### src/rtl/i2c_regfile_pkg.sv
// i2c_regfile_pkg: shared constants and types for the I2C register file, its slave and the port-A arbiter
package i2c_regfile_pkg;
  localparam int REGFILE_ADDR_W = 8;
  localparam int REGFILE_DATA_W = 8;
  localparam int EBR_RD_LAT = 2;
  localparam logic [6:0] I2C_SLAVE_ADDR = 7'h48;
  typedef enum logic {LOCK_OPEN, LOCK_HELD} lock_state_e;
  function automatic int onehot_idx(input logic [7:0] v);
    onehot_idx = 0;
    for (int i = 0; i < 8; i++) if (v[i]) onehot_idx = i;
  endfunction
endpackage

### src/rtl/rr_arbiter.sv
// rr_arbiter: combinational round-robin, searching from last+1 among masked requesters
module rr_arbiter #(
  parameter int N = 4
) (
  input  logic [N-1:0]         req,
  input  logic [$clog2(N)-1:0] last,
  input  logic [N-1:0]         mask,
  output logic [N-1:0]         gnt
);
  localparam int IW = $clog2(N);
  logic found;
  logic [IW-1:0] idx;
  always_comb begin
    gnt = '0;
    found = 1'b0;
    idx = '0;
    for (int k = 1; k <= N; k++) begin
      idx = IW'((int'(last) + k) % N);
      if (!found && req[idx] && mask[idx]) begin
        gnt[idx] = 1'b1;
        found = 1'b1;
      end
    end
  end
endmodule

### src/rtl/regfile_port_arbiter.sv
// regfile_port_arbiter: round-robin sharing of EBR port A with an optional
// ownership lock and tagged return of read data to the issuing requester
module regfile_port_arbiter
  import i2c_regfile_pkg::*;
#(
  parameter int NUM_REQ = 4,
  parameter int ADDR_W = REGFILE_ADDR_W,
  parameter int DATA_W = REGFILE_DATA_W,
  parameter int RD_LAT = EBR_RD_LAT
) (
  input  logic                  clk,
  input  logic                  rst_n,
  input  logic [NUM_REQ-1:0]    req,
  input  logic [NUM_REQ-1:0]    req_we,
  input  logic [NUM_REQ-1:0]    req_lock,
  input  logic [NUM_REQ*ADDR_W-1:0] req_addr,
  input  logic [NUM_REQ*DATA_W-1:0] req_wdata,
  output logic [NUM_REQ-1:0]    gnt,
  output logic [NUM_REQ-1:0]    rvalid,
  output logic [DATA_W-1:0]     rdata,
  output logic [ADDR_W-1:0]     mem_addr,
  output logic [DATA_W-1:0]     mem_din,
  output logic                  mem_wr,
  input  logic [DATA_W-1:0]     mem_dout
);
  localparam int IW = $clog2(NUM_REQ);
  lock_state_e state;
  logic [IW-1:0] last, owner, sel;
  logic [NUM_REQ-1:0] mask;
  logic accept;
  logic [RD_LAT-1:0] tag_v;
  logic [IW-1:0] tag_id [RD_LAT];
  assign mask = (state == LOCK_HELD) ? NUM_REQ'(1) << owner : '1;
  rr_arbiter #(.N(NUM_REQ)) u_rr (.req(req), .last(last), .mask(mask), .gnt(gnt));
  assign accept = |gnt;
  assign sel = IW'(onehot_idx(8'(gnt)));
  // EBR output is only meaningful while a tag emerges; zero otherwise
  assign rdata = |rvalid ? mem_dout : '0;
  always_ff @(posedge clk or negedge rst_n) begin
    if (!rst_n) begin
      state <= LOCK_OPEN;
      last <= IW'(NUM_REQ - 1);
      owner <= '0;
      mem_addr <= '0;
      mem_din <= '0;
      mem_wr <= 1'b0;
      tag_v <= '0;
      rvalid <= '0;
      for (int i = 0; i < RD_LAT; i++) tag_id[i] <= '0;
    end else begin
      mem_wr <= accept && req_we[sel];
      if (accept) begin
        last <= sel;
        mem_addr <= req_addr[int'(sel)*ADDR_W +: ADDR_W];
        mem_din <= req_wdata[int'(sel)*DATA_W +: DATA_W];
      end
      if (state == LOCK_OPEN && accept && req_lock[sel]) begin
        state <= LOCK_HELD;
        owner <= sel;
      end else if (state == LOCK_HELD && !req_lock[owner]) state <= LOCK_OPEN;
      tag_v[0] <= accept && !req_we[sel];
      tag_id[0] <= sel;
      for (int i = 1; i < RD_LAT; i++) begin
        tag_v[i] <= tag_v[i-1];
        tag_id[i] <= tag_id[i-1];
      end
      rvalid <= tag_v[RD_LAT-1] ? NUM_REQ'(1) << tag_id[RD_LAT-1] : '0;
    end
  end
endmodule

### config.mk
export PLATFORM = ihp-sg13g2
export DESIGN_NAME = regfile_port_arbiter
export DESIGN_NICKNAME = d
export VERILOG_FILES = /design/src/rtl/i2c_regfile_pkg.sv /design/src/rtl/rr_arbiter.sv /design/src/rtl/regfile_port_arbiter.sv
export SDC_FILE = /design/constraint.sdc
export NUM_CORES = 1
export LEC_CHECK = 0
export CAP_MARGIN = 20
export CORE_MARGIN = 17
export CORE_UTILIZATION = 63
export CTS_CLUSTER_DIAMETER = 40
export DETAILED_ROUTE_END_ITERATION = 7
export DONT_BUFFER_PORTS = 1
export GPL_TIMING_DRIVEN = 0
export PLACE_DENSITY = 0.82
export SYNTH_ARGS = -nofsm -noshare
export SYNTH_HDL_FRONTEND = slang
export SYNTH_SLANG_ARGS = --single-unit
### constraint.sdc
create_clock -name clk -period 2.1 [get_ports clk]
set_clock_uncertainty 0.1 [all_clocks]
set_input_delay 0.315 -clock clk [delete_from_list [all_inputs] [get_ports clk]]
set_output_delay 0.315 -clock clk [all_outputs]
set_load 0.01 [all_outputs]
### ihp-sg13g2_excerpts/config.mk
# From ihp-sg13g2/config.mk (excerpt)
# The design's config.mk overrides what is set with ?=.
export DONT_USE_CELLS += \
sg13g2_lgcp_1 \
sg13g2_sighold \
sg13g2_slgcp_1 \
sg13g2_dfrbp_2
export IO_PLACER_V ?= Metal2
export IO_PLACER_H ?= Metal3
export CORE_MARGIN ?= 17.5
export PLACE_DENSITY ?= 0.65
export MIN_ROUTING_LAYER    ?= Metal2
export MAX_ROUTING_LAYER    ?= Metal5
### ihp-sg13g2_excerpts/tech.lef
# From ihp-sg13g2/lef/sg13g2_tech.lef (excerpt)
LAYER Metal2
  TYPE ROUTING ;
  DIRECTION VERTICAL ;
  PITCH 0.48 ;
  WIDTH 0.20 ;
END Metal2
LAYER Metal3
  TYPE ROUTING ;
  DIRECTION HORIZONTAL ;
  PITCH 0.42 ;
  WIDTH 0.20 ;
END Metal3
LAYER Metal4
  TYPE ROUTING ;
  DIRECTION VERTICAL ;
  PITCH 0.48 ;
  WIDTH 0.20 ;
END Metal4
LAYER Metal5
  TYPE ROUTING ;
  DIRECTION HORIZONTAL ;
  PITCH 0.42 ;
  WIDTH 0.20 ;
END Metal5
# From ihp-sg13g2/lef/sg13g2_stdcell.lef (excerpt)
SITE CoreSite
  CLASS CORE ;
  SIZE 0.48 BY 3.78 ;
END CoreSite
### ihp-sg13g2_excerpts/setRC.tcl
# From ihp-sg13g2/setRC.tcl (excerpt)
# kohm/um and pF/um, for estimates until the routed wires are extracted.
set_layer_rc -layer Metal2 -resistance 2.53519E-03 -capacitance 1.69121E-04
set_layer_rc -layer Metal3 -resistance 1.54329E-03 -capacitance 1.82832E-04
set_layer_rc -layer Metal4 -resistance 6.31424E-04 -capacitance 1.66454E-04
set_layer_rc -layer Metal5 -resistance 6.84051E-04 -capacitance 8.57431E-05
set_wire_rc -signal -resistance 2.07259E-03 -capacitance 1.73072E-04
set_wire_rc -clock -resistance 2.48603E-03 -capacitance 1.44812E-04
### ihp-sg13g2_excerpts/cells.lib
/* Parts of the Liberty data used for synthesis and timing (excerpt, values as in the source).
   Cells: for some kinds of gate, the type with the most instances after synthesis of the first run.
   Some cells of the worst setup path after layout of the first run are included. Some of that
   path's arcs have their delay table, in full. Where several tables fit an arc's edges, the slowest
   sets its delay; tables that set no delay on this path are left out. Everything else is left out.
   */
/* ihp-sg13g2/lib/sg13g2_stdcell_typ_1p20V_25C.lib */
library (sg13g2_stdcell_typ_1p20V_25C) {
  delay_model : table_lookup;
  capacitive_load_unit (1,pf);
  leakage_power_unit : "1pW";
  time_unit : "1ns";
  voltage_unit : "1V";
  nom_temperature : 25;
  nom_voltage : 1.2;
  operating_conditions (sg13g2_stdcell_typ_1p20V_25C) {
    process : 1;
    temperature : 25;
    voltage : 1.2;
  }
  lu_table_template (TIMING_DELAY_7x7ds1) {
    variable_1 : input_net_transition;
    variable_2 : total_output_net_capacitance;
  }
  cell (sg13g2_a21o_1) {
    area : 12.7008;
    pin (X) {
      direction : "output";
      function : "((A1*A2)+B1)";
      timing () {
        related_pin : "A1";
        timing_sense : positive_unate;
        timing_type : combinational;
        when : "!B1";
        cell_fall (TIMING_DELAY_7x7ds1) {
          index_1 ("0.0186, 0.0966, 0.174, 0.3294, 0.6408, 1.263, 2.5074");
          index_2 ("0.001, 0.0234, 0.039, 0.0648, 0.108, 0.18, 0.3");
          values ( \
            "0.0920313, 0.15567, 0.191379, 0.249237, 0.345431, 0.50541, 0.771917", \
            "0.121914, 0.18623, 0.222115, 0.27992, 0.376049, 0.536137, 0.802504", \
            "0.142003, 0.208081, 0.244239, 0.302252, 0.39852, 0.558587, 0.824769", \
            "0.171254, 0.24099, 0.277612, 0.336056, 0.432499, 0.592608, 0.85904", \
            "0.209216, 0.28636, 0.324124, 0.382978, 0.479533, 0.63979, 0.906487", \
            "0.254496, 0.345753, 0.386177, 0.447115, 0.543385, 0.703412, 0.970003", \
            "0.310362, 0.422948, 0.468375, 0.53322, 0.633791, 0.795325, 1.06228" \
          );
        }
      }
    }
    pin (A1) {
      direction : "input";
      capacitance : 0.00271758;
    }
    pin (A2) {
      direction : "input";
      capacitance : 0.00280734;
    }
    pin (B1) {
      direction : "input";
      capacitance : 0.00263163;
    }
  }
  cell (sg13g2_a221oi_1) {
    area : 14.5152;
    cell_leakage_power : 157.856;
    pin (Y) {
      direction : "output";
      function : "!((A1*A2)+(B1*B2)+C1)";
    }
    pin (A1) {
      direction : "input";
      capacitance : 0.00296655;
    }
    pin (A2) {
      direction : "input";
      capacitance : 0.00300247;
    }
    pin (B1) {
      direction : "input";
      capacitance : 0.00292453;
    }
    pin (B2) {
      direction : "input";
      capacitance : 0.00302059;
    }
    pin (C1) {
      direction : "input";
      capacitance : 0.0028559;
    }
  }
  cell (sg13g2_buf_8) {
    area : 23.5872;
    pin (X) {
      direction : "output";
      function : "A";
      timing () {
        related_pin : "A";
        timing_sense : positive_unate;
        timing_type : combinational;
        cell_rise (TIMING_DELAY_7x7ds1) {
          index_1 ("0.0186, 0.0966, 0.174, 0.3294, 0.6408, 1.263, 2.5074");
          index_2 ("0.001, 0.1872, 0.312, 0.5184, 0.864, 1.44, 2.4");
          values ( \
            "0.0558704, 0.128711, 0.172578, 0.244419, 0.365035, 0.565099, 0.898737", \
            "0.0936785, 0.167695, 0.211413, 0.283443, 0.403843, 0.604508, 0.938082", \
            "0.118276, 0.194256, 0.23788, 0.309986, 0.430223, 0.630608, 0.964049", \
            "0.153844, 0.234287, 0.277558, 0.348997, 0.468887, 0.668695, 1.00243", \
            "0.202884, 0.292883, 0.335451, 0.406911, 0.526009, 0.725633, 1.05896", \
            "0.269509, 0.377137, 0.419155, 0.489546, 0.608051, 0.806617, 1.13888", \
            "0.359444, 0.487487, 0.536873, 0.606497, 0.725066, 0.923544, 1.25452" \
          );
        }
      }
    }
    pin (A) {
      direction : "input";
      capacitance : 0.00856578;
    }
  }
  cell (sg13g2_dfrbpq_1) {
    area : 48.9888;
    cell_leakage_power : 510.516;
    pin (Q) {
      direction : "output";
      function : "IQ";
    }
    pin (CLK) {
      direction : "input";
      capacitance : 0.00276968;
    }
    pin (D) {
      direction : "input";
      capacitance : 0.00141962;
    }
    pin (RESET_B) {
      direction : "input";
      capacitance : 0.00508666;
    }
    ff (IQ,IQN) {
      clear : "RESET_B'";
      clocked_on : "CLK";
      next_state : "D";
    }
  }
  cell (sg13g2_nor2_1) {
    area : 7.2576;
    cell_leakage_power : 82.9235;
    pin (Y) {
      direction : "output";
      function : "!(A+B)";
    }
    pin (A) {
      direction : "input";
      capacitance : 0.00304068;
    }
    pin (B) {
      direction : "input";
      capacitance : 0.00291906;
    }
  }
}
# After elaboration in Yosys (flattened, before gate mapping)
# Cells that the tools add are included.
[classes]
add_sub_neg = 4
n_div = 0
bitwise = 4
muxes = 45
shifts = 4
n_reduce_logical = 24
mul = 0
order_cmp = 10
n_eq_ne = 0
[ops]
columns = ["cell", "count"]
rows = [
  ["$shiftx 32x6->8", 2],
  ["$mux 4", 6],
  ["$bmux 1 s2", 11],
  ["$mux 1", 21],
  ["$lt 2x3->1 const B", 6],
  ["$logic_and 1x1->1", 16],
  ["$or 4x4->4", 3],
  ["$demux 1 s2", 4],
  ["$ge 2x1->1 const B", 4],
  ["$mux 8", 1],
  ["$reduce_or 4->1", 2],
  ["$shl 1x2->4 const A", 2],
  ["$logic_not 1->1", 5],
  ["$add 2x1->2 const B", 2],
  ["$add 2x2->2 const B", 2],
  ["$mux 2", 2],
  ["$reduce_bool 2->1", 1],
  ["$not 1->1", 1],
]
[word_totals]
register_bits = 32
ramBits = 0
out_inout_bits = 33
latchBits = 0
memories = 0
mem_bits_ro = 0
input_bits = 86

# Longest topological paths before layout
# Gate-level depths: netlist of the first run.
[logic_depth]
word_depth = 25
mapped_depth = 11
ltp_nobuf = 8

# By module
# Synthesis of the first run repeated with hierarchy kept, for this count alone.
[unflattened]
cells_unflattened = 255
area_unflattened_um2 = 3576.9
[by_module_without_submodules]
columns = ["module", "cells_per_inst", "area_per_inst_um2", "seq_area_each_um2", "instances"]
rows = [
  ["regfile_port_arbiter", 230, 3348.5, 1567.6, 1],
  ["rr_arbiter", 25, 228.5, 0.0, 1],
]

# Worst setup path before layout of the first run
# OpenSTA, ideal clock, no wires.
[synth_path]
path_kind = "input to register"
startpoint = "in req[2]"
endpoint = "reg mem_addr[0]"
setup_slack_ps = 528
arrival_time_ps = 1353
path_stages = 9
path_buffers = 2
path_cell_list = "a21oi_1 -> or3_1 -> a221oi_1 -> buf_2 -> buf_2 -> mux2_1 -> nor2_1 -> nor3_1 -> a21o_1"
[synth_between]
elab_chain_len = 20
word_cells_on_any_way = 33
[synth_rtl]
columns = ["item", "line", "source"]
rows = [
  ["from (decl)", "regfile_port_arbiter.sv:13", "input logic [NUM_REQ-1:0] req,"],
  ["$bmux 1 s2", "rr_arbiter.sv:19", "if (!found && req[idx] && mask[idx]) begin"],
  ["$mux 1 (not written as such)", "rr_arbiter.sv:19", ""],
  ["$logic_and 1x1->1", "rr_arbiter.sv:19", ""],
  ["$mux 1", "rr_arbiter.sv:19", ""],
  ["$logic_not 1->1", "rr_arbiter.sv:19", ""],
  ["$logic_and 1x1->1 (2 in a row)", "rr_arbiter.sv:19", ""],
  ["$mux 1", "rr_arbiter.sv:19", ""],
  ["$logic_not 1->1", "rr_arbiter.sv:19", ""],
  ["$logic_and 1x1->1 (2 in a row)", "rr_arbiter.sv:19", ""],
  ["$mux 1", "rr_arbiter.sv:19", ""],
  ["$logic_not 1->1", "rr_arbiter.sv:19", ""],
  ["$logic_and 1x1->1 (2 in a row)", "rr_arbiter.sv:19", ""],
  ["$mux 4 (*)", "rr_arbiter.sv:19", ""],
  ["$mux 1", "i2c_regfile_pkg.sv:10", "for (int i = 0; i < 8; i++) if (v[i]) onehot_idx = i;"],
  ["$mux 2 (2 in a row)", "i2c_regfile_pkg.sv:10", ""],
  ["$shiftx 32x6->8", "regfile_port_arbiter.sv:54", "mem_addr <= req_addr[int'(sel)*ADDR_W +: ADDR_W];"],
  ["to (signal assigned)", "regfile_port_arbiter.sv:54", ""],
  ["to (decl)", "regfile_port_arbiter.sv:21", "output logic [ADDR_W-1:0] mem_addr,"],
]
# Every way passes the cells marked *; elsewhere a longest branch is shown, timed or not. The select of a mux whose other input is x is not followed.
# A chain may end at the register's enable or synchronous reset.

# Worst setup path in the final report of the first run
[layout_path]
startpoint = "reg owner[0]"
endpoint = "out gnt[1]"
[layout_between]
elab_chain_len = 18
word_cells_on_any_way = 30
[layout_rtl]
columns = ["item", "line", "source"]
rows = [
  ["from (decl)", "regfile_port_arbiter.sv:28", "logic [IW-1:0] last, owner, sel;"],
  ["from (signal assigned)", "regfile_port_arbiter.sv:59", "owner <= sel;"],
  ["$shl 1x2->4 (*)", "regfile_port_arbiter.sv:33", "assign mask = (state == LOCK_HELD) ? NUM_REQ'(1) << owner : '1;"],
  ["$mux 4 (*)", "regfile_port_arbiter.sv:33", ""],
  ["$bmux 1 s2", "rr_arbiter.sv:19", ""],
  ["$mux 1 (not written as such)", "rr_arbiter.sv:19", ""],
  ["$logic_and 1x1->1", "rr_arbiter.sv:19", ""],
  ["$mux 1", "rr_arbiter.sv:19", ""],
  ["$logic_not 1->1", "rr_arbiter.sv:19", ""],
  ["$logic_and 1x1->1 (2 in a row)", "rr_arbiter.sv:19", ""],
  ["$mux 1", "rr_arbiter.sv:19", ""],
  ["$logic_not 1->1", "rr_arbiter.sv:19", ""],
  ["$logic_and 1x1->1 (2 in a row)", "rr_arbiter.sv:19", ""],
  ["$mux 1", "rr_arbiter.sv:19", ""],
  ["$logic_not 1->1", "rr_arbiter.sv:19", ""],
  ["$logic_and 1x1->1 (2 in a row)", "rr_arbiter.sv:19", ""],
  ["$mux 4 (*)", "rr_arbiter.sv:19", ""],
  ["to (decl)", "regfile_port_arbiter.sv:18", "output logic [NUM_REQ-1:0] gnt,"],
]
# Marks and branches as above.

# The excerpt's cells in the synthesized netlist of the first run
[synth_cells_by_type]
columns = ["cell_type", "count", "total_area_um2"]
rows = [
  ["nor2_1", 33, 239.5],
  ["dfrbpq_1", 32, 1567.6],
  ["a221oi_1", 22, 319.3],
  ["a21o_1", 20, 254.0],
  ["buf_8", 4, 94.3],
  ["types not in the excerpt (22)", 124, 1356.9],
  ["total", 235, 3831.8],
]

# Worst setup path after layout of the first run, arc by arc
# Extracted parasitics: loads include the wires, and delays are computed at the effective capacitance, not at the whole load.
[layout_launch]
path_kind = "register to output"
launch_clock_arrival_ns = 0.2142
[layout_path_arcs]
columns = ["cell_type", "arc", "edge_in_out", "wire_delay_in_ns", "input_slew_ns", "fanout", "load_pF", "cell_delay_ns"]
rows = [
  ["dfrbpq_1", "CLK to Q", "rise to rise", 0.0000, 0.0351, 1, 0.0108, 0.1926],
  ["buf_8", "A to X", "rise to rise", 0.0001, 0.0529, 2, 0.0095, 0.0758],
  ["buf_4", "A to X", "rise to rise", 0.0001, 0.0200, 8, 0.0409, 0.1039],
  ["and2_2", "A to X", "rise to rise", 0.0007, 0.0555, 3, 0.0136, 0.1208],
  ["o21ai_1", "A1 to Y", "rise to fall", 0.0001, 0.0453, 3, 0.0113, 0.1004],
  ["a21o_1", "A1 to X", "fall to fall", 0.0001, 0.0836, 1, 0.0038, 0.1249],
  ["a22oi_1", "A1 to Y", "fall to rise", 0.0000, 0.0298, 2, 0.0106, 0.1144],
  ["buf_4", "A to X", "rise to rise", 0.0001, 0.1250, 2, 0.0110, 0.1317],
  ["buf_4", "A to X", "rise to rise", 0.0001, 0.0330, 8, 0.0470, 0.1160],
  ["buf_4", "A to X", "rise to rise", 0.0002, 0.0616, 3, 0.0150, 0.1053],
  ["buf_4", "A to X", "rise to rise", 0.0001, 0.0333, 8, 0.0378, 0.1087],
  ["inv_1", "A to Y", "rise to fall", 0.0002, 0.0528, 1, 0.0134, 0.0636],
]
[layout_capture]
arrival_time_ns = 1.5747
required_ns = 1.6850
setup_slack_ns = 0.1103

==> run summary, run 1 <==
GLOBAL ROUTING
-------------------------------------------------------------------------------------------------
Global-route usage over all layers                                                          9.93%
Residual overflow from global routing                                                           0
Largest net degree at the start of global routing                                              33
Number of antenna violations at the first check in global routing                               0
First-pass GRT wire length                                                               13400 um
Vias in the first global route                                                               1890

STA
-------------------------------------------------------------------------------------------------
Final period utilization                                                                    94.7%
Max-slew violation count                                                                        0
Pins over their fanout limit                                                                    0
Worst rel slew slack                                                                        78.5%
Final sum of negative setup slack                                                            0 ps
Measured slew at the worst slew-check pin                                                  540 ps
Min Clock Period, post-route                                                              1990 ps
Highest achievable clock rate                                                             503 MHz
Number of failing setup endpoints in the final timing report                                    0
Final number of hold-violating endpoints                                                        0

SETUP PATH
-------------------------------------------------------------------------------------------------
Element type at the critical path start                                                 flip-flop
Largest stage delay on the critical path                                                   190 ps
Data arrival time of the critical path                                                    1570 ps
Required time of the critical path                                                        1680 ps
Most repeated library cell on the critical path                                      sg13g2_buf_4
Ordered list of cells on the worst path                                              buf_8, buf_4, and2_2, o21ai_1, a21o_1, a22oi_1, buf_4, buf_4, buf_4, buf_4, inv_1
Max FO, Critical Path                                                                           8
Logic depth of the worst register-to-register path                                             14
Critical path class                                                                  flip-flop to primary output
Critical Path End Type                                                               primary output
Max stage delay cell, worst path                                                     sg13g2_dfrbpq_1

SYNTHESIS
-------------------------------------------------------------------------------------------------
Sequential area share after synthesis                                                       40.9%
Cells after Synth                                                                             235
Average size of a mapped cell                                                          16.3 sq um
Share of the synthesized area in the top cell type                                          40.9%
Post-synthesis sequential element count                                                        32
Summed instance area of the synthesized netlist                                      0.00383 sq mm
Cell with the most instances after synthesis                                         sg13g2_nor2_1
Main area contributors after synthesis                                               sg13g2_dfrbpq_1 (41%), sg13g2_mux2_1 (9.0%), sg13g2_a221oi_1 (8.3%)
Cell type contributing the most total cell area after synthesis                      sg13g2_dfrbpq_1
Number of warnings printed during yosys synthesis                                               1
Number of distinct library cell variants in the gate-level netlist after synthesis             27
Syn Nets                                                                                      321
Ys flop type                                                                         sg13g2_dfrbpq_1
Most used standard cells in the synthesized netlist                                  sg13g2_nor2_1 (33), sg13g2_dfrbpq_1 (32), sg13g2_a221oi_1 (22)

CELLS AND AREA
-------------------------------------------------------------------------------------------------
Non-filler instance count after layout                                                        271
Layout Nets                                                                                   359
Area growth from synthesis to layout                                                        9.94%
Cell area after layout                                                               0.00421 sq mm
Count of inserted antenna diode cells                                                           0
Fraction of final layout cells sized beyond drive strength 1                                13.3%

HOLD PATH
-------------------------------------------------------------------------------------------------
Class of the worst hold path                                                         flip-flop to flip-flop
Cell depth of the worst hold path                                                               0

DIE
-------------------------------------------------------------------------------------------------
Top Ports                                                                                     119
Chip width                                                                                 112 um
Height of the chip                                                                         112 um
Area of the core region                                                              0.00584 sq mm
Starting density of the core                                                                65.6%
Tap cells                                                                                       0
Die area                                                                             0.0125 sq mm
Site Rows                                                                                      20

PLACEMENT
-------------------------------------------------------------------------------------------------
Dpl hpwl                                                                                  7330 um
Post-placement cell count                                                                     251
Cell area reported after detailed placement                                          0.00395 sq mm
Placer Congestion                                                                           0.636
Number of buffers added on ports                                                                0

ROUTING
-------------------------------------------------------------------------------------------------
Total iterations of the first detailed-routing run                                              4
Detailed-route wire length per cell                                                       33.3 um
Average vias per placed instance                                                             7.17
DRC violations left                                                                             0
Vias                                                                                         1944
Post-DRT Antenna Nets                                                                           0
Routed Wire Length                                                                        9020 um
Iteration-0 DRC Markers                                                                       164

CLOCK TREE
-------------------------------------------------------------------------------------------------
CTS clock-pin slew for the worst setup and hold paths                                       40 ps
Total number of H-tree levels                                                                   3
Number of buffers inserted during clock tree synthesis                                          9
Clock tree from TritonCTS                                                                    done
Root buf cell                                                                        sg13g2_buf_4
Clock latency at the later pin of the worst-skew pair                                      220 ps
Maximum clock path buffer count                                                                 2
Clock sink total                                                                               32
Hold buffer count at cts                                                                        0

STATUS
-------------------------------------------------------------------------------------------------
Result of the run                                                                    complete, no violations

JOB
-------------------------------------------------------------------------------------------------
Max-capacitance violation count                                                                 0

==> layout by cell type (no fill, tap or decap), drive strengths merged <==
cell type  instances
mux4               1
mux2              19
nand2              3
and3               1
a21o              20
nand2b             1
buf               55
nor2              33
o21ai             11
or2                1
a221oi            22
and2               9
inv               11
nor3              19
or3                2
a22oi              6
a21oi              7
nor4               2
nor2b             15
dfrbpq            32
nand3              1
==> cell families (layout without fill, tap and decap cells) <==
family	count (synthesis)	in the layout	share of synthesized area [%]
AO/OA/AOI/OAI	66	66	20.9
AND/OR/NAND/NOR	87	87	19.3
multiplexers	20	20	9.99
buffers and inverters	30	66	8.90
flip-flops	32	32	40.9
==> cell type report <==
type	instances	area, sq um
Clock buffer	9	131
Sequential cell	32	1570
Fill cell	288	1630
Multi-Input combinational cell	173	1930
Buffer	18	265
Timing Repair Buffer	28	247
Inverter	11	74.4
==> worst max-delay path, delay by kind of cell, from the launching register on <==
family	cells	cell delay [ps]
flops	1	190
simple gates	1	120
compound gates	3	330
buf+inv	7	710
==> per-layer routing <==
metal   GRT usage [%]  vias up  wire [um]
Metal5              0        -         14
Metal1              -      955          -
Metal2           23.7      922       4200
Metal3           16.8       64       4510
Metal4              0        3        297
==> state kept, by name, summed over array words and instances, names as in the netlist <==
signal    count
rvalid        4
tag_v         2
mem_din       8
state         1
owner         2
mem_addr      8
mem_wr        1
last          2
tag_id        4
==> stage by stage <==
stage	utilization, %	setup WS [ps]	hold WS (ps)
2_1_floorplan	-	528	83.6
3_3_place_gp	65.6	346	84.1
3_5_place_dp	67.6	-162	84.2
4_1_cts	70.4	13.9	93.5
5_1_grt	72.1	-8.99	71.1
6_report	72.1	110	94.7
==> repair_timing <==
item | CTS | global route
endpoints found under the hold margin | 0 | 0
gates resized for setup | 8 | 10
pin swaps | 2 | 6
setup buffers | 3 | 9
setup endpoints to repair | 16 | 17
==> final timing paths <==
kind / start / slack [ps] / to
max reg2reg: owner[0] / 140 / mem_addr[0]
min: tag_v[0] / 90 / tag_v[1]
min reg2reg: tag_v[0] / 90 / tag_v[1]
max: owner[0] / 110 / gnt[1]
min in group asynchronous: rst_n / 100 / mem_addr[7]
max in group asynchronous: rst_n / 1770 / rvalid[3]
Power of run 1 is left out: the tool's default activity adds up to more than one toggle a clock period on the data nets, which glitch-free logic cannot reach.
==> run 2, diff against run 1 <==
- HOLD_SLACK_MARGIN: unset -> 0.1
- SETUP_SLACK_MARGIN: unset -> 0.15
- SKIP_LAST_GASP: unset -> 1
==> run summary, run 2 (same netlist as run 1, synthesis figures left out) <==
SETUP PATH
--------------------------------------------------------------------------------
Data arrival time of the critical path                                   1500 ps
Logic depth of the worst register-to-register path                            13
RR Endpoint                                                           mem_din[5]
Element type at the critical path start                                flip-flop
Critical path class                                                 flip-flop to primary output
Max FO, Critical Path                                                          8
Required time of the critical path                                       1680 ps
R2R setup slack                                                           210 ps
Worst R2R Start                                                         owner[0]
Critical Path End Type                                              primary output

PLACEMENT
--------------------------------------------------------------------------------
Number of buffers added on ports                                               0
Dpl hpwl                                                                 7330 um
Placer Congestion                                                          0.636
Post-placement worst setup slack                                         -162 ps

POWER
--------------------------------------------------------------------------------
Part of the power in registers                                             39.7%
P per Cell Area                                                      809 mW/mm^2
Internal Power                                                           2410 uW
Static leakage                                                          0.119 uW
Switching Share                                                            33.4%
Clock share of power                                                        8.0%
Net Sw Power                                                             1210 uW
Combinational group share of total power                                   52.4%
Worst IR drop on VDD                                                     6.11 mV

STA
--------------------------------------------------------------------------------
Least setup slack across all paths after layout                           184 ps
Final period utilization                                                   91.3%
Highest achievable clock rate                                            522 MHz
Final number of hold-violating endpoints                                       0
Pins over their fanout limit                                                   1
Measured slew at the worst slew-check pin                                 739 ps
Min Clock Period, post-route                                             1920 ps
Max-slew violation count                                                       0
Minimum hold slack                                                        184 ps
Final sum of negative setup slack                                           0 ps
Number of failing setup endpoints in the final timing report                   0
Worst rel slew slack                                                       70.5%
Unrepaired setup endpoints after global routing                              yes

CELLS AND AREA
--------------------------------------------------------------------------------
Most common cell after layout, fill and taps aside                  sg13g2_nor2_1
Commonest cells after routing, fill and taps aside                  sg13g2_nor2_1 (33), sg13g2_dfrbpq_1 (31), sg13g2_buf_1 (23)
Count of inserted antenna diode cells                                          0
Layout Nets                                                                  372
Registers with the most flip-flops                                  mem_addr (8), mem_din (8)
Fraction of final layout cells sized beyond drive strength 1               17.3%
Area growth from synthesis to layout                                       16.5%
Number of filler instances in the final layout                               258

DIE
--------------------------------------------------------------------------------
Die area                                                            0.0125 sq mm
Height of the chip                                                        112 um
Site Rows                                                                     20
Area of the core region                                             0.00584 sq mm
Chip width                                                                112 um
Tap cells                                                                      0
Starting density of the core                                               65.6%
Top Ports                                                                    119

HOLD PATH
--------------------------------------------------------------------------------
Class of the worst hold path                                        flip-flop to flip-flop
End point of the worst hold path                                       rvalid[0]
Cell depth of the worst hold path                                              1
Startpoint of the most critical hold path                              tag_id[0]

CLOCK TREE
--------------------------------------------------------------------------------
Clock latency at the later pin of the worst-skew pair                     220 ps
Number of buffers inserted during clock tree synthesis                         9
Maximum clock path buffer count                                                2
Clock tree from TritonCTS                                                   done
Total number of H-tree levels                                                  3
Root buf cell                                                       sg13g2_buf_4
Clock sink total                                                              32
CTS clock-pin slew for the worst setup and hold paths                      40 ps

STATUS
--------------------------------------------------------------------------------
Result of the run                                                   finished, violations left
Failing checks                                                      fanout limit

ROUTING
--------------------------------------------------------------------------------
Vias                                                                        2030
Post-DRT Antenna Nets                                                          0
Routed Wire Length                                                       9500 um
Iteration-0 DRC Markers                                                      147
Average vias per placed instance                                            7.15
Total iterations of the first detailed-routing run                             4
Detailed-route wire length per cell                                      33.4 um
DRC violations left                                                            0

GLOBAL ROUTING
--------------------------------------------------------------------------------
Number of antenna violations at the first check in global routing              0
Residual overflow from global routing                                          0
Largest net degree at the start of global routing                             29
First-pass GRT wire length                                              13800 um
Vias in the first global route                                              1933
Global-route usage over all layers                                         10.2%

JOB
--------------------------------------------------------------------------------
Max-capacitance violation count                                                0

run 2: cell types whose count changed in the layout (fill, tap and decap cells not counted), moves of 2 or more:
cell / delta
sg13g2_buf_4: -2
sg13g2_buf_8: +6
sg13g2_dlygate4sd3_1: +5
sg13g2_buf_2: +5
run 2: final cells by class:
type	instances	area [sq um]	share of cell area (%)
Buffer	19	288	6.46
Clock buffer	9	131	2.93
Inverter	11	76.2	1.71
Multi-Input combinational cell	173	1940	43.5
Sequential cell	32	1570	35.2
Timing Repair Buffer	40	455	10.2
run 2: power groups by stage:
stage | clock network (uW) | registers, uW | logic, uW
after floorplan | 0 | 1380 | 1230
after global placement | 0 | 1430 | 1460
after detailed placement | 0 | 1440 | 1580
after CTS | 293 | 1430 | 1710
after global routing | 319 | 1460 | 2060
final | 288 | 1430 | 1890
run 2: what timing repair did:
item	in CTS	in global routing
endpoints found under the hold margin	8	27
endpoints found under the setup margin	23	20
setup buffers	8	11
hold buffers	4	1
pin swaps	3	13
gates resized for setup	17	22
run 2: critical path: stages (launching register included):
cell,delay (ps)
sg13g2_dfrbpq_2,190
sg13g2_buf_8,80
sg13g2_buf_8,80
sg13g2_o21ai_1,180
sg13g2_and2_2,170
sg13g2_nor2_1,40
sg13g2_a22oi_1,120
sg13g2_buf_4,140
sg13g2_buf_8,80
sg13g2_buf_4,100
sg13g2_buf_8,80
sg13g2_inv_2,40
run 2: per-stage QoR:
step / instance area, sq um / instances / utilization (%) / total power, uW
after floorplan: 3830 / 235 / - / 2620
after global placement: 3830 / 235 / 65.6 / 2890
after detailed placement: 3950 / 251 / 67.6 / 3020
after CTS: 4270 / 272 / 73.0 / 3430
after global routing: 4460 / 284 / 76.4 / 3840
final: 4460 / 284 / 76.4 / 3610
run 2: how the worst max path moves through the flow:
stage	slack [ps]	cells past startpoint	to	start
floorplan	530	9	mem_addr[0]	req[2]
global placement	350	9	mem_din[5]	req[0]
detailed placement	-160	14	tag_v[0]	owner[0]
CTS	90	11	gnt[1]	owner[0]
global route	50	11	gnt[1]	owner[0]
finish	180	11	gnt[1]	owner[0]
run 2: layer usage:
metal   up-vias  wire (um)  track usage (%)
Metal4        0        537                0
Metal1      981          -                -
Metal2      952       4400             24.8
Metal5        -          0                0
Metal3       97       4560             17.0
Note: power is estimated with default switching activity, not from simulation.
==> run 3, diff against run 2 <==
- CORE_ASPECT_RATIO: unset -> 1.2
==> run summary, run 3 (same netlist as run 1, synthesis figures left out) <==
STATUS
--------------------------------------------------------------------------------
Result of the run                                                   finished, violations left
Failing checks                                                      fanout limit

DIE
--------------------------------------------------------------------------------
Top Ports                                                                    119
Tap cells                                                                      0
Site Rows                                                                     22
Height of the chip                                                        119 um
Starting density of the core                                               65.3%
Die area                                                            0.0126 sq mm
Chip width                                                                105 um
Area of the core region                                             0.00587 sq mm

ROUTING
--------------------------------------------------------------------------------
Detailed-route wire length per cell                                      34.3 um
Routed Wire Length                                                       9720 um
DRC violations left                                                            0
Total iterations of the first detailed-routing run                             5
Vias                                                                        1993
Iteration-0 DRC Markers                                                      135
Average vias per placed instance                                            7.04
Post-DRT Antenna Nets                                                          0

GLOBAL ROUTING
--------------------------------------------------------------------------------
Metal3 global-route usage                                                  16.8%
Residual overflow from global routing                                          0
Largest net degree at the start of global routing                             31
GRT Metal2 Usage                                                           26.1%
Vias in the first global route                                              1991
Number of antenna violations at the first check in global routing              0
First-pass GRT wire length                                              14100 um
Busiest grt layer                                                         Metal2
Metal4 Track Usage GR                                                     0.156%
Global-route usage over all layers                                         10.5%

STA
--------------------------------------------------------------------------------
Least setup slack across all paths after layout                           173 ps
Max-slew violation count                                                       0
Highest achievable clock rate                                            519 MHz
Worst rel slew slack                                                       78.6%
Final number of hold-violating endpoints                                       0
Number of failing setup endpoints in the final timing report                   0
Pins over their fanout limit                                                   1
Measured slew at the worst slew-check pin                                 536 ps
Final period utilization                                                   91.8%
Unrepaired setup endpoints after global routing                              yes
Min Clock Period, post-route                                             1930 ps

PLACEMENT
--------------------------------------------------------------------------------
Post-placement cell count                                                    251
Dpl hpwl                                                                 7310 um
Post-placement worst setup slack                                         -148 ps
Placer Congestion                                                          0.605
Number of buffers added on ports                                               0

HOLD PATH
--------------------------------------------------------------------------------
Cell depth of the worst hold path                                              0
Class of the worst hold path                                        flip-flop to flip-flop

SETUP PATH
--------------------------------------------------------------------------------
Critical path class                                                 flip-flop to primary output
Max FO, Critical Path                                                          8
Required time of the critical path                                       1680 ps
Critical Path End Type                                              primary output
Element type at the critical path start                                flip-flop
Data arrival time of the critical path                                   1510 ps
Logic depth of the worst register-to-register path                            13

CELLS AND AREA
--------------------------------------------------------------------------------
Area growth from synthesis to layout                                       16.6%
Commonest cells after routing, fill and taps aside                  sg13g2_nor2_1 (33), sg13g2_dfrbpq_1 (31), sg13g2_a221oi_1 (22)
Count of inserted antenna diode cells                                          0
Fraction of final layout cells sized beyond drive strength 1               16.6%
Number of filler instances in the final layout                               251
Non-filler instance count after layout                                       283
Area used by multi-input combinational logic                        0.00193 sq mm
Most common cell after layout, fill and taps aside                  sg13g2_nor2_1
Layout Nets                                                                  371
Flip-flop and latch area                                            0.00157 sq mm
Registers with the most flip-flops                                  mem_addr (8), mem_din (8)

CLOCK TREE
--------------------------------------------------------------------------------
Maximum clock path buffer count                                                2
Number of buffers inserted during clock tree synthesis                         9
Clock sink total                                                              32
Clock tree from TritonCTS                                                   done
Total number of H-tree levels                                                  3
Root buf cell                                                       sg13g2_buf_4
Clock latency at the later pin of the worst-skew pair                     220 ps
CTS clock-pin slew for the worst setup and hold paths                      40 ps

POWER
--------------------------------------------------------------------------------
P per Cell Area                                                      808 mW/mm^2
Worst IR drop on VDD                                                     8.49 mV
Static leakage                                                          0.122 uW

JOB
--------------------------------------------------------------------------------
Max-capacitance violation count                                                0

==> run 3: final cells by class <==
class	count	share of cell area, %
multi-input cells	173	43.3
flip-flops and latches	32	35.1
repair buffers	39	10.6
plain buffers	19	6.30
clock buffers	9	2.92
inverters	11	1.71
==> run 3: timing repair <==
| item | 4_1_cts | 5_1_grt |
|---|---|---|
| setup endpoints to repair | 23 | 19 |
| hold endpoints to repair | 5 | 7 |
| resized for setup | 20 | 21 |
| setup buffers | 12 | 5 |
| hold buffers | 3 | 3 |
| pin swaps | 5 | 10 |
==> run 3: worst paths after layout <==
| check | startpoint | endpoint | slack, ps |
|---|---|---|---|
| max | owner[1] | gnt[1] | 170 |
| min | tag_id[2] | tag_id[0] | 100 |
| max reg2reg | owner[0] | mem_addr[3] | 250 |
| min reg2reg | tag_id[2] | tag_id[0] | 100 |
| max in group asynchronous | rst_n | last[1] | 980 |
| min in group asynchronous | rst_n | mem_din[7] | 520 |
==> run 3: report_power, final <==
group	internal (uW)	switching, uW
Clock	156	141
Combinational	991	900
Sequential	1260	161
Total	2410	1200
==> run 3: worst max-delay path: stages, from the launching register on <==
cell             delay [ps]
sg13g2_dfrbpq_1         190
sg13g2_buf_8             80
sg13g2_buf_8             70
sg13g2_and2_2           110
sg13g2_o21ai_1          100
sg13g2_a21o_1           150
sg13g2_a22oi_1          150
sg13g2_buf_4            140
sg13g2_buf_8             80
sg13g2_buf_4            100
sg13g2_buf_8             80
sg13g2_inv_2             40
==> run 3: layer usage <==
metal	up-vias	wire length (um)
Metal1	977	-
Metal2	905	4500
Metal3	111	4680
Metal4	0	538
Metal5	-	0
==> run 3: per-stage QoR <==
step / power, uW / setup TNS (ps) / util (%) / hold slack, ps / area, sq um
CTS: 3450 / 0 / 73.0 / 101 / 4280
floorplan: 2620 / 0 / - / 83.6 / 3830
global route: 3820 / 0 / 76.1 / 108 / 4470
detailed placement: 3010 / -1440 / 67.3 / 84.2 / 3950
global placement: 2900 / 0 / 65.3 / 85.4 / 3830
finish: 3610 / 0 / 76.1 / 100 / 4470
